--- src/rtl/qspi_arb_if.sv ---
// Request / grant / engine handshake bundle for the quad-SPI bus arbiter.
// master: the arbiter side. slave: the requesters plus the transaction engine.
interface qspi_arb_if #(
  parameter int ADDR_W = 24
) ();
  logic              if_req;
  logic [ADDR_W-1:0] if_addr;
  logic              if_gnt;
  logic              if_done;
  logic              d_req;
  logic [ADDR_W-1:0] d_addr;
  logic              d_we;
  logic              d_sel;
  logic              d_gnt;
  logic              d_done;
  logic              d_err;
  logic              eng_start;
  logic [ADDR_W-1:0] eng_addr;
  logic              eng_we;
  logic              eng_sel;
  logic              eng_abort;
  logic              eng_done;

  modport master (
    input  if_req, if_addr, d_req, d_addr, d_we, d_sel, eng_done,
    output if_gnt, if_done, d_gnt, d_done, d_err,
           eng_start, eng_addr, eng_we, eng_sel, eng_abort
  );

  modport slave (
    output if_req, if_addr, d_req, d_addr, d_we, d_sel, eng_done,
    input  if_gnt, if_done, d_gnt, d_done, d_err,
           eng_start, eng_addr, eng_we, eng_sel, eng_abort
  );
endinterface

--- src/rtl/qspi_bus_arbiter.sv ---
// Shared quad-SPI bus arbiter: instruction fetch vs. data port.
// The data port has priority. A streak counter hands the bus to ifetch once
// MAX_DATA_STREAK data grants have gone by while ifetch was waiting.
// A CS_GAP-cycle idle gap is forced between transactions.
// Optional feature: define QSPI_ARB_TIMEOUT_EN to add a BUSY watchdog that
// aborts the engine after TIMEOUT_CYCLES and completes the owner with d_err.
module qspi_bus_arbiter #(
  parameter int ADDR_W          = 24,
  parameter int MAX_DATA_STREAK = 4,
  parameter int CS_GAP          = 2,
  parameter int TIMEOUT_CYCLES  = 4096
) (
  input logic        clk,
  input logic        rst,
  qspi_arb_if.master bus
);
  localparam int SW = $clog2(MAX_DATA_STREAK + 1);
  localparam int GW = (CS_GAP > 1) ? $clog2(CS_GAP) : 1;
  localparam logic [SW-1:0] STREAK_MAX = SW'(MAX_DATA_STREAK);
  localparam logic [GW-1:0] GAP_LAST   = GW'((CS_GAP > 0) ? CS_GAP - 1 : 0);

  typedef enum logic [1:0] {IDLE, START, BUSY, GAP} state_t;

  state_t            state, state_nxt;
  logic [GW-1:0]     gap_cnt, gap_nxt;
  logic [SW-1:0]     streak, streak_nxt;
  logic              owner_d, owner_nxt;        // 1 = data port owns the bus
  logic [ADDR_W-1:0] addr_q, addr_nxt;
  logic              we_q, we_nxt, sel_q, sel_nxt;
  logic              start_q, start_nxt;
  logic              if_gnt_q, if_gnt_nxt, d_gnt_q, d_gnt_nxt;
  logic              if_done_q, if_done_nxt, d_done_q, d_done_nxt;
  logic              err_q, err_nxt, abort_q, abort_nxt;
  logic              fin, fin_err;

`ifdef QSPI_ARB_TIMEOUT_EN
  localparam int TW = $clog2(TIMEOUT_CYCLES + 1);
  localparam logic [TW-1:0] TMO_LAST = TW'(TIMEOUT_CYCLES - 1);
  logic [TW-1:0] tmo_cnt, tmo_nxt;

  // BUSY watchdog counter
  always_ff @(posedge clk or posedge rst) begin
    if (rst) tmo_cnt <= '0;
    else     tmo_cnt <= tmo_nxt;
  end
`endif

  // FSM state register
  always_ff @(posedge clk or posedge rst) begin
    if (rst) state <= IDLE;
    else     state <= state_nxt;
  end

  // Next state, arbitration and next values of every registered output
  always_comb begin
    state_nxt   = state;
    gap_nxt     = gap_cnt;
    streak_nxt  = streak;
    owner_nxt   = owner_d;
    addr_nxt    = addr_q;
    we_nxt      = we_q;
    sel_nxt     = sel_q;
    start_nxt   = 1'b0;
    if_gnt_nxt  = if_gnt_q;
    d_gnt_nxt   = d_gnt_q;
    if_done_nxt = 1'b0;
    d_done_nxt  = 1'b0;
    err_nxt     = 1'b0;
    abort_nxt   = 1'b0;
    fin         = 1'b0;
    fin_err     = 1'b0;
`ifdef QSPI_ARB_TIMEOUT_EN
    tmo_nxt     = tmo_cnt;
`endif
    unique case (state)
      IDLE: begin
        if (bus.if_req && (!bus.d_req || streak == STREAK_MAX)) begin
          owner_nxt  = 1'b0;
          addr_nxt   = bus.if_addr;
          we_nxt     = 1'b0;
          sel_nxt    = 1'b0;
          if_gnt_nxt = 1'b1;
          streak_nxt = '0;
          start_nxt  = 1'b1;
          state_nxt  = START;
        end else if (bus.d_req) begin
          owner_nxt  = 1'b1;
          addr_nxt   = bus.d_addr;
          we_nxt     = bus.d_we;
          sel_nxt    = bus.d_sel;
          d_gnt_nxt  = 1'b1;
          // Only data grants that make ifetch wait count towards the streak
          if (!bus.if_req)              streak_nxt = '0;
          else if (streak != STREAK_MAX) streak_nxt = streak + 1'b1;
          start_nxt  = 1'b1;
          state_nxt  = START;
        end
      end
      START: begin
        // eng_done is deliberately not looked at here
        state_nxt = BUSY;
`ifdef QSPI_ARB_TIMEOUT_EN
        tmo_nxt   = '0;
`endif
      end
      BUSY: begin
        fin = bus.eng_done;
`ifdef QSPI_ARB_TIMEOUT_EN
        if (!bus.eng_done) begin
          if (tmo_cnt == TMO_LAST) begin
            fin       = 1'b1;
            fin_err   = 1'b1;
            abort_nxt = 1'b1;
          end else begin
            tmo_nxt = tmo_cnt + 1'b1;
          end
        end
`endif
        if (fin) begin
          if (owner_d) begin
            d_done_nxt = 1'b1;
            d_gnt_nxt  = 1'b0;
          end else begin
            if_done_nxt = 1'b1;
            if_gnt_nxt  = 1'b0;
          end
          err_nxt   = fin_err;
          gap_nxt   = '0;
          state_nxt = (CS_GAP == 0) ? IDLE : GAP;
        end
      end
      GAP: begin
        if (gap_cnt == GAP_LAST) state_nxt = IDLE;
        else                     gap_nxt   = gap_cnt + 1'b1;
      end
      default: state_nxt = IDLE;
    endcase
  end

  // Output and bookkeeping registers; everything clears on reset
  always_ff @(posedge clk or posedge rst) begin
    if (rst) begin
      gap_cnt   <= '0;
      streak    <= '0;
      owner_d   <= 1'b0;
      addr_q    <= '0;
      we_q      <= 1'b0;
      sel_q     <= 1'b0;
      start_q   <= 1'b0;
      if_gnt_q  <= 1'b0;
      d_gnt_q   <= 1'b0;
      if_done_q <= 1'b0;
      d_done_q  <= 1'b0;
      err_q     <= 1'b0;
      abort_q   <= 1'b0;
    end else begin
      gap_cnt   <= gap_nxt;
      streak    <= streak_nxt;
      owner_d   <= owner_nxt;
      addr_q    <= addr_nxt;
      we_q      <= we_nxt;
      sel_q     <= sel_nxt;
      start_q   <= start_nxt;
      if_gnt_q  <= if_gnt_nxt;
      d_gnt_q   <= d_gnt_nxt;
      if_done_q <= if_done_nxt;
      d_done_q  <= d_done_nxt;
      err_q     <= err_nxt;
      abort_q   <= abort_nxt;
    end
  end

  assign bus.eng_start = start_q;
  assign bus.eng_addr  = addr_q;
  assign bus.eng_we    = we_q;
  assign bus.eng_sel   = sel_q;
  assign bus.if_gnt    = if_gnt_q;
  assign bus.d_gnt     = d_gnt_q;
  assign bus.if_done   = if_done_q;
  assign bus.d_done    = d_done_q;
  assign bus.d_err     = err_q;
  assign bus.eng_abort = abort_q;
endmodule

--- src/flat_wrapper.sv ---
// flat-port wrapper written by rule: the top's interface ports become plain ports
module qspi_bus_arbiter_flat 
#(
  parameter int ADDR_W          = 24,
  parameter int MAX_DATA_STREAK = 4,
  parameter int CS_GAP          = 2,
  parameter int TIMEOUT_CYCLES  = 4096
)
  (clk, rst, bus_if_req, bus_if_addr, bus_d_req, bus_d_addr, bus_d_we, bus_d_sel, bus_eng_done, bus_if_gnt, bus_if_done, bus_d_gnt, bus_d_done, bus_d_err, bus_eng_start, bus_eng_addr, bus_eng_we, bus_eng_sel, bus_eng_abort);
  qspi_arb_if #(.ADDR_W(ADDR_W)) bus_i ();
  input logic clk;
  input logic rst;
  input wire logic [$bits(bus_i.if_req)-1:0] bus_if_req;
  input wire logic [$bits(bus_i.if_addr)-1:0] bus_if_addr;
  input wire logic [$bits(bus_i.d_req)-1:0] bus_d_req;
  input wire logic [$bits(bus_i.d_addr)-1:0] bus_d_addr;
  input wire logic [$bits(bus_i.d_we)-1:0] bus_d_we;
  input wire logic [$bits(bus_i.d_sel)-1:0] bus_d_sel;
  input wire logic [$bits(bus_i.eng_done)-1:0] bus_eng_done;
  output wire logic [$bits(bus_i.if_gnt)-1:0] bus_if_gnt;
  output wire logic [$bits(bus_i.if_done)-1:0] bus_if_done;
  output wire logic [$bits(bus_i.d_gnt)-1:0] bus_d_gnt;
  output wire logic [$bits(bus_i.d_done)-1:0] bus_d_done;
  output wire logic [$bits(bus_i.d_err)-1:0] bus_d_err;
  output wire logic [$bits(bus_i.eng_start)-1:0] bus_eng_start;
  output wire logic [$bits(bus_i.eng_addr)-1:0] bus_eng_addr;
  output wire logic [$bits(bus_i.eng_we)-1:0] bus_eng_we;
  output wire logic [$bits(bus_i.eng_sel)-1:0] bus_eng_sel;
  output wire logic [$bits(bus_i.eng_abort)-1:0] bus_eng_abort;
  assign bus_i.if_req = bus_if_req;
  assign bus_i.if_addr = bus_if_addr;
  assign bus_i.d_req = bus_d_req;
  assign bus_i.d_addr = bus_d_addr;
  assign bus_i.d_we = bus_d_we;
  assign bus_i.d_sel = bus_d_sel;
  assign bus_i.eng_done = bus_eng_done;
  assign bus_if_gnt = bus_i.if_gnt;
  assign bus_if_done = bus_i.if_done;
  assign bus_d_gnt = bus_i.d_gnt;
  assign bus_d_done = bus_i.d_done;
  assign bus_d_err = bus_i.d_err;
  assign bus_eng_start = bus_i.eng_start;
  assign bus_eng_addr = bus_i.eng_addr;
  assign bus_eng_we = bus_i.eng_we;
  assign bus_eng_sel = bus_i.eng_sel;
  assign bus_eng_abort = bus_i.eng_abort;
  qspi_bus_arbiter #(.ADDR_W(ADDR_W), .MAX_DATA_STREAK(MAX_DATA_STREAK), .CS_GAP(CS_GAP), .TIMEOUT_CYCLES(TIMEOUT_CYCLES)) u_core (.clk(clk), .rst(rst), .bus(bus_i));
endmodule
--- config.mk ---
export PLATFORM = asap7
export DESIGN_NAME = qspi_bus_arbiter_flat
export DESIGN_NICKNAME = d
export VERILOG_FILES = /design/src/rtl/qspi_arb_if.sv /design/src/rtl/qspi_bus_arbiter.sv /design/src/flat_wrapper.sv
export SDC_FILE = /design/constraint.sdc
export NUM_CORES = 1
export LEC_CHECK = 0
export BUFFER_PORTS_ARGS = -buffer_cell BUFx4_ASAP7_75t_R
export CAP_MARGIN = 25
export CORE_ASPECT_RATIO = 1.5
export CORE_MARGIN = 0.75
export CORE_UTILIZATION = 51
export CORNER = WC
export DETAILED_ROUTE_END_ITERATION = 6
export PLACE_DENSITY_LB_ADDON = 0.12
export SLEW_MARGIN = 20
export SYNTH_ARGS = -nofsm -noshare
export SYNTH_HDL_FRONTEND = slang
export SYNTH_SLANG_ARGS = --single-unit
--- constraint.sdc ---
# times in ps, capacitances in fF
create_clock -name clk -period 410 [get_ports clk]
set_input_delay 82 -clock clk [delete_from_list [all_inputs] [get_ports clk]]
set_output_delay 82 -clock clk [all_outputs]
set_load 1 [all_outputs]
==> results of run 1 <==
## state kept, by name, indices dropped and copies added, names as in the netlist
register / flops
u_core.bus.d_gnt: 1
u_core.bus.eng_start: 1
u_core.bus.eng_addr: 24
u_core.streak: 3
u_core.bus.eng_we: 1
u_core.state: 2
u_core.bus.if_done: 1
u_core.bus.if_gnt: 1
u_core.bus.d_done: 1
u_core.bus.eng_sel: 1
u_core.gap_cnt: 1
u_core.owner_d: 1
## metrics by stage
step           total power, W  cell area [um^2]  std cells  hold WS (ps)  utilization, %
2_1_floorplan        0.000319              31.8        266          79.7               -
3_3_place_gp         0.000398              41.8        411          83.3            72.7
3_5_place_dp         0.000402              41.8        411          83.8            72.7
4_1_cts              0.000455              42.7        419          41.0            74.2
5_1_grt              0.000471              42.7        419          37.6            74.3
6_report             0.000453              42.7        419          42.3            74.3
## placed cells by master (no fill, tap or decap), drive strengths merged
master	n
AND2	4
AND3	5
AND4	1
AO21	30
AO32	2
AOI21	2
BUF	100
DFFASRHQN	38
INV	65
NAND2	4
NOR2	25
OA21	5
OA22	24
OAI21	2
OAI22	3
OR4	1
TIEHI	38
TIELO	2
## report_power, final
part           switching, W  total [W]  internal, W
Clock             0.0000269  0.0000558    0.0000289
Combinational     0.0000980   0.000233     0.000134
Sequential        0.0000168   0.000164     0.000147
Total              0.000142   0.000453     0.000311
## path summary, 6_finish.rpt
path / from / end / slack, ps / cells after the start
worst max-delay path: u_core.streak[2] / u_core.bus.eng_addr[4] / 36 / 5
worst max register to register: u_core.streak[2] / u_core.bus.eng_addr[4] / 36 / 5
worst min register to register: u_core.bus.eng_we / u_core.bus.eng_we / 81 / 1
min in group asynchronous: rst / u_core.bus.eng_addr[22] / 43 / 2
max in group asynchronous: rst / u_core.streak[1] / 313 / 2
worst min-delay path: bus_d_we / u_core.bus.eng_we / 42 / 3
## routing by layer
metal	vias up	wire length (um)	global-route usage, %
M3	174	318	19.9
M5	0	48	4.98
M2	1197	176	17.7
M1	913	-	-
M7	-	0	0
M6	0	0	0
M4	57	65	3.27
## kinds of logic (layout without fill, tap and decap cells)
| family | Yosys count | count (layout) | share of synthesized area, % |
|---|---|---|---|
| AND/OR/NAND/NOR | 40 | 40 | 11.9 |
| flip-flops | 38 | 38 | 47.7 |
| other | 2 | 40 | 0.290 |
| buffers and inverters | 80 | 165 | 14.3 |
| AO/OA/AOI/OAI | 68 | 68 | 25.7 |
## worst min-delay path, cell delays in order
cell and delay (ps):
BUFx4 34, NAND2x1 20, OAI22x1 14
## layout make-up
| class | count | area (um^2) |
|---|---|---|
| Fill cell | 319 | 14.8 |
| Tap cell | 68 | 1.98 |
| Inverter | 65 | 2.89 |
| Timing Repair Buffer | 92 | 9.42 |
| Clock buffer | 8 | 0.889 |
| Multi-Input combinational cell | 108 | 11.4 |
| Sequential cell | 38 | 14.4 |
| Tie cell | 40 | 1.75 |
==> metrics.yaml, run 1 <==
grt_pass1_wl_um: 1010
synthArstFlopShare_pct: 100
cts_setup_buffers: 0
root_buffer: "BUFx2"
start_util_pct: 52.5
hpwl_um: 466
portBuffers: 85
grt_usage_pct: 9.37
wl_per_cell_um: 1.45
core_area_um2: 57.5
syn2layout_area_growth_pct: 41.5
clk_path_buf_depth: 2
netlist_area_um2: 30.2
synth_top_area_share_pct: 47.7
clock_skew_ps: 8.03
dr.pass1.iters: 4
synth_cells: 228
insertion_delay_ps: 78
grt_max_degree: 39
rsz0062_at_grt: "false"
vias: 2341
syn_avg_cell_area_um2: 0.132
critical_path_class: "register to register"
hold_path.class: "input pin to register"
final_nets: 405
die-height_um: 10.9
timing.final.crit_share_pct: 91.2
cts_tree: "done"
fin_ws_ps: 36.0
leakagePower_nw: 421
maxCapViolCount: 0
yosys_warnings: 1
die_w_um: 7.78
synthTopCellsByArea: "DFFASRHQNx1 (48%), OA22x2 (12%), INVx1 (9.3%)"
ys_ff_latch: 38
gp_congestion: 0.542
path_clk_slew_ps: 53
cp.arrival_ps: 424
cts_buffers: 5
worstPathBufferInverterCount: 2
cp_slowest_cell: "DFFASRHQNx1"
vias_per_cell: 5.59
io_pins: 88
critPathRequiredTime_ps: 460
finalHoldViolations: 0
drive_above_1_share_pct: 38.7
fmax_ghz: 2.67
synth.distinct_cells: 23
grt-ovfl-total: 0
worstPathMaxFanout: 26
synth_ff_type: "DFFASRHQNx1"
maxSlewHeadroom_pct: 44.9
max_stage_delay_ps: 120
clock_sinks: 38
path_cells: "INVx1 -> AO32x2 -> BUFx6f -> AO21x1 -> OA22x2"
power_density_mw_per_mm2: 10600
ctsResizeCount: 0
synth_area_leader_cell: "DFFASRHQNx1"
dieArea_um2: 85.0
htree_levels: 2
totalWireLength_um: 608
dp_slack_ps: 40.1
hold_buffers: 0
yosys-top-cells-count: "INVx1 (64), DFFASRHQNx1 (38), AO21x1 (30)"
n_antenna_cell: 0
maxSlewViolCount: 0
setup_violations: 0
outcome: "completed"
grt_pass1_vias: 2323
ir_drop_v: 0.00223
crit_family: "compound AO/OA/AOI/OAI gates"
drc: 0
start_kind: "register"
synth-seq-area-share_pct: 47.7
ant_nets: 0
setup_tns_ps: 0
synth.most_common_cell: "INVx1"
worst_pin_slew_ps: 176
end_kind: "register"
fp-row-count: 34
drtIter0Drc: 44
fin_crit_ps: 374
No activity file was read; power rests on OpenSTA's default activity.
==> inputs of run 2 (changes only) <==
--- a/config.mk
+++ b/config.mk
@@ -9,10 +9,11 @@
 export CAP_MARGIN = 25
 export CORE_ASPECT_RATIO = 1.5
 export CORE_MARGIN = 0.75
-export CORE_UTILIZATION = 51
+export CORE_UTILIZATION = 46
 export CORNER = WC
 export DETAILED_ROUTE_END_ITERATION = 6
 export PLACE_DENSITY_LB_ADDON = 0.12
+export SKIP_LAST_GASP = 1
 export SLEW_MARGIN = 20
 export SYNTH_ARGS = -nofsm -noshare
 export SYNTH_HDL_FRONTEND = slang
==> constraint.sdc (replaced) <==
# times in ps, capacitances in fF
create_clock -name clk -period 330 [get_ports clk]
set_input_delay 66 -clock clk [delete_from_list [all_inputs] [get_ports clk]]
set_output_delay 66 -clock clk [all_outputs]
set_load 1 [all_outputs]
==> metrics.yaml, run 2 (synthesis gave the netlist of run 1 again) <==
fin_ws_ps: -5.87  # -41.9 ps
fin_util_pct: 69.2  # -5.1 points
drtIter0Drc: 26  # -41%
cts_tree: "done"
maxSlewViolCount: 0  # unchanged
cp_slowest_cell: "DFFASRHQNx1"
grt-ovfl-total: 0  # unchanged
power_density_mw_per_mm2: 12600  # +19%
drive_above_1_share_pct: 42.2  # +3.4 points
grt_usage_pct: 8.59  # -0.78 points
seq_power_share_pct: 36.2  # about the same
largest_reg_flops: 24  # unchanged
portBuffers: 85  # unchanged
fmax_ghz: 2.98  # +11%
netSwitchingPower_w: 0.000179  # +27%
fp-row-count: 36  # +5.9%
r2r_setup_slack_ps: -6  # -42 ps
die_w_um: 8.11  # +4.3%
vias: 2425  # +3.6%
r2r-start: "u_core.streak[0]"
maxCapViolCount: 0  # unchanged
critPathRequiredTime_ps: 404  # -56 ps
grt_max_degree: 39  # unchanged
grt_pass1_vias: 2481  # +6.8%
setup_tns_ps: -29.5  # -29.5 ps
outcome: "finished, violations left"
final_common_cell: "BUFx4"
place_area_um2: 43.0  # +2.9%
path_clk_slew_ps: 50  # -3 ps
root_buffer: "BUFx2"
power_frac_clock_pct: 8.6  # -3.7 points
grt_pass1_wl_um: 1040  # +2.9%
path_depth: 5  # unchanged
critical_path_class: "register to register"
combPwrFrac_pct: 55.2  # +3.8 points
crit_family: "compound AO/OA/AOI/OAI gates"
clk_path_buf_depth: 2  # unchanged
violations: "negative setup slack"
insertion_delay_ps: 77  # -2 ps
cp.arrival_ps: 410  # -14 ps
worstPathMaxFanout: 10  # -62%
htree_levels: 2  # unchanged
layout_common_cells: "BUFx4 (85), INVx1 (63), DFFASRHQNx1 (38), TIEHIx1 (38), AO21x1 (30)"
gp_congestion: 0.537  # -0.85%
clock_sinks: 38  # unchanged
vias_per_cell: 5.55  # -0.68%
path_cells: "AND2x2 -> AO32x2 -> BUFx6f -> AO21x1 -> OA22x2"
syn2layout_area_growth_pct: 46.8
end_kind: "register"
timing.final.crit_share_pct: 102  # +11 points
wl_per_cell_um: 1.43  # -1.4%
cts_buffers: 5  # unchanged
startpoint: "u_core.streak[0]"
rsz0062_at_grt: "true"
die-height_um: 11.4  # +4.6%
worstSetupEndpoint: "u_core.bus.eng_addr[4]"
n_antenna_cell: 0  # unchanged
totalWireLength_um: 625  # +2.8%
final_nets: 420  # +3.7%
finalHoldViolations: 0  # unchanged
worstReg2RegEnd: "u_core.bus.eng_addr[4]"
clock_skew_ps: 8.67  # +0.641 ps
dieArea_um2: 92.7  # +9.0%
ir_drop_v: 0.00346  # +55%
p_int_w: 0.000380  # +22%
setup_violations: 10  # +10
worstPathBufferInverterCount: 1  # -1
hold_buffers: 0  # unchanged
maxSlewHeadroom_pct: 62.3  # +17 points
core_area_um2: 64.0  # +11%
hpwl_um: 469  # +0.69%
leakagePower_nw: 449  # +6.6%
start_kind: "register"
min_from: "bus_d_sel"
fin_area_um2: 44.3  # +3.8%
r2r_cells: 5  # unchanged
dp_slack_ps: -21.0  # -61.1 ps
max_stage_delay_ps: 102  # -18 ps
fin_crit_ps: 336  # -38.1 ps
drc: 0  # unchanged
start_util_pct: 47.1  # -5.4 points
io_pins: 88  # unchanged
switching_share_pct: 32.1  # +0.76 points
hold_path.class: "input pin to register"
ant_nets: 0  # unchanged
dr.pass1.iters: 2  # -2
worst_pin_slew_ps: 121  # -55.8 ps
## run 2: cell types whose count changed in the layout (fill, tap and decap cells not counted)
cell | before | now
BUFx8 | 3 | 0
BUFx6f | 3 | 6
NOR2x1 | 25 | 24
INVx3 | 1 | 0
BUFx3 | 1 | 4
NOR2x2 | 0 | 1
INVx2 | 1 | 2
BUFx2 | 8 | 16
BUFx5 | 0 | 1
NAND2x2 | 0 | 3
NAND2x1 | 4 | 1
BUFx12f | 0 | 1
AO32x2 | 1 | 2
## run 2: worst min-delay path by stage
stage | end | cells past startpoint
2_1_floorplan | u_core.bus.eng_sel | 2
3_3_place_gp | u_core.bus.eng_we | 1
3_5_place_dp | u_core.bus.eng_sel | 1
4_1_cts | u_core.bus.eng_sel | 3
5_1_grt | u_core.bus.eng_sel | 3
6_report | u_core.bus.eng_sel | 3
## run 2: routing by layer
metal,wire length [um],share of wire [%],global-route usage [%],vias up
M3,313,50,18.3,161
M2,200,32,16.3,1260
M5,49,7.8,4.64,0
M7,0,0,0,-
M6,0,0,0,0
M1,-,-,-,946
M4,62,9.9,2.79,58
## run 2: cell type report
class / instances / area, um^2
Tie cell: 40 / 1.75
Multi-Input combinational cell: 109 / 11.7
Inverter: 65 / 2.87
Tap cell: 72 / 2.10
Clock buffer: 7 / 0.510
Fill cell: 387 / 19.7
Timing Repair Buffer: 106 / 10.9
Sequential cell: 38 / 14.4
## run 2: through the flow
| step | total power [W] | hold WS, ps | cells |
|---|---|---|---|
| floorplan | 0.000403 | 69.9 | 266 |
| global placement | 0.000505 | 83.2 | 425 |
| detailed placement | 0.000508 | 83.9 | 425 |
| CTS | 0.000562 | 18.7 | 437 |
| global route | 0.000583 | 16.0 | 437 |
| finish | 0.000560 | 19.9 | 437 |
## run 2: power groups by stage
stage	sequential [W]	combinational (W)	clock, W
2_1_floorplan	0.000210	0.000193	0
3_3_place_gp	0.000205	0.000300	0
3_5_place_dp	0.000206	0.000303	0
4_1_cts	0.000203	0.000310	0.0000494
5_1_grt	0.000205	0.000325	0.0000525
6_report	0.000202	0.000309	0.0000484
## run 2: tightest hold or removal path, delay by kind of cell
family,cells,cell delay [ps]
buf+inv,1,35
simple gates,1,14
compound gates,1,12
## run 2: repair_timing
item	CTS	global route
gates cloned	4	0
hold endpoints to repair	0	0
setup buffers	1	0
resized for setup	6	3
setup endpoints to repair	25	27
pin swaps	2	2
==> inputs of run 3 (changes only) <==
--- a/config.mk
+++ b/config.mk
@@ -13,6 +13,7 @@
 export CORNER = WC
 export DETAILED_ROUTE_END_ITERATION = 6
 export PLACE_DENSITY_LB_ADDON = 0.12
+export RECOVER_POWER = 50
 export SKIP_LAST_GASP = 1
 export SLEW_MARGIN = 20
 export SYNTH_ARGS = -nofsm -noshare
==> metrics.yaml, run 3 (synthesis gave the netlist of run 1 again) <==
outcome: "finished, violations left"
violations: "negative setup slack"
drive_above_1_share_pct: 41.9  # -0.27 points
maxSlewViolCount: 0  # unchanged
hold_buffers: 0  # unchanged
gp_congestion: 0.537  # unchanged
power_density_mw_per_mm2: 12600  # +0.11%
cts_buffers: 5  # unchanged
htree_levels: 2  # unchanged
hpwl_um: 469  # unchanged
critical_path_class: "register to register"
fmax_ghz: 2.98  # about the same
worstReg2RegEnd: "u_core.bus.eng_addr[4]"
leakagePower_nw: 447  # -0.34%
seq_power_share_pct: 36.2  # about the same
root_buffer: "BUFx2"
min_path_cells: 3  # unchanged
hold_end: "u_core.bus.eng_sel"
final_common_cell: "BUFx4"
io_pins: 88  # unchanged
combPwrFrac_pct: 55.2  # about the same
layout_common_cells: "BUFx4 (85), INVx1 (64), DFFASRHQNx1 (38), TIEHIx1 (38), AO21x1 (30)"
n_antenna_cell: 0  # unchanged
fp-row-count: 36  # unchanged
worst_pin_slew_ps: 258  # +138 ps
m2Wirelength_um: 201  # +0.50%
fill_cells: 389  # +0.52%
insertion_delay_ps: 77  # about the same
p_int_w: 0.000380  # about the same
rsz0062_at_grt: "true"
seq_area_um2: 14.4  # unchanged
power_frac_clock_pct: 8.7  # about the same
min_from: "bus_d_sel"
grt_pass1_vias: 2481  # unchanged
drc: 0  # unchanged
clock_sinks: 38  # unchanged
totalWireLength_um: 625  # unchanged
r2r_setup_slack_ps: -6  # about the same
r2r-start: "u_core.streak[0]"
setup_violations: 10  # unchanged
timing.final.crit_share_pct: 102  # about the same
largest_reg_flops: 24  # unchanged
start_util_pct: 47.1  # unchanged
clock_skew_ps: 8.67  # unchanged
hold_path.class: "input pin to register"
finalHoldViolations: 0  # unchanged
ant_nets: 0  # unchanged
maxSlewHeadroom_pct: 19.3  # -43 points
start_kind: "register"
drtIter0Drc: 18  # -31%
vias_per_cell: 5.54  # -0.12%
core_area_um2: 64.0  # unchanged
end_kind: "register"
final_nets: 420  # unchanged
multi_input_area_um2: 11.7  # unchanged
cts_tree: "done"
maxCapViolCount: 0  # unchanged
wl_per_cell_um: 1.43  # unchanged
fin_util_pct: 69.1  # -0.091 points
worstPathMaxFanout: 10  # unchanged
ir_drop_v: 0.00346  # about the same
critPathRequiredTime_ps: 404  # about the same
path_clk_slew_ps: 50  # about the same
grt_max_degree: 39  # unchanged
dr.pass1.iters: 2  # unchanged
netSwitchingPower_w: 0.000179  # about the same
syn2layout_area_growth_pct: 46.6
fin_crit_ps: 336  # -0.0241 ps
cp.arrival_ps: 410  # about the same
fin_ws_ps: -5.85  # +0.0241 ps
grt_usage_pct: 8.59  # unchanged
clk_path_buf_depth: 2  # unchanged
r2r_cells: 5  # unchanged
wl_m3_um: 311  # -0.64%
die-height_um: 11.4  # unchanged
grt-ovfl-total: 0  # unchanged
switching_share_pct: 32.1  # about the same
portBuffers: 85  # unchanged
m4_length_um: 63  # +1.6%
dieArea_um2: 92.7  # unchanged
hold_slack_ps: 19.9  # unchanged
grt_pass1_wl_um: 1040  # unchanged
vias: 2422  # -0.12%
die_w_um: 8.11  # unchanged
run 3: per-stage QoR:
step,worst slack (ps),instance area [um^2],power (W),std cells,setup TNS [ps]
floorplan,-22.8,32.3,0.000403,266,-611
global placement,-19.9,43.0,0.000505,425,-408
detailed placement,-21.0,43.0,0.000508,425,-431
CTS,-5.55,44.2,0.000562,437,-55.8
global route,-12.6,44.3,0.000583,437,-186
finish,-5.85,44.3,0.000560,437,-29.3
run 3: layout make-up:
cell class / count / area share, %
clock buffer: 7 / 1.15
multi-input combinational: 109 / 26.5
tie: 40 / 3.95
timing repair buffer: 106 / 24.6
tap: 72 / 4.74
inverter: 65 / 6.46
sequential: 38 / 32.6
run 3: layer usage:
| layer | part of all wire (%) | GRT usage (%) |
|---|---|---|
| M7 | 0 | 0 |
| M6 | 0 | 0 |
| M5 | 7.8 | 4.64 |
| M4 | 10 | 2.79 |
| M3 | 50 | 18.3 |
| M2 | 32 | 16.3 |
run 3: power by group through the flow:
stage	Clock [W]	Combinational [W]	Sequential, W
after global routing	0.0000525	0.000325	0.000205
after detailed placement	0	0.000303	0.000206
after CTS	0.0000494	0.000310	0.000203
after global placement	0	0.000300	0.000205
after floorplan	0	0.000193	0.000210
final	0.0000484	0.000309	0.000203
run 3: worst max path at each step:
stage	start	end	slack, ps
2_1_floorplan	u_core.streak[0]	u_core.bus.eng_addr[23]	-23
3_3_place_gp	bus_if_req	u_core.bus.eng_addr[17]	-20
3_5_place_dp	bus_if_req	u_core.bus.eng_addr[16]	-21
4_1_cts	u_core.streak[0]	u_core.bus.eng_addr[17]	-6
5_1_grt	u_core.streak[0]	u_core.bus.eng_addr[23]	-13
6_report	u_core.streak[0]	u_core.bus.eng_addr[4]	-6
run 3: worst max-delay path, stage by stage, from the launching register on:
cell and delay [ps]:
DFFASRHQNx1 102, AND2x2 41, AO32x2 72, BUFx6f 43
AO21x1 34, OA22x2 40
run 3: what timing repair did:
item	4_1_cts	5_1_grt
setup buffers	1	0
pin swaps	2	2
setup endpoints to repair	25	27
cloned	4	0
gates resized for setup	6	3
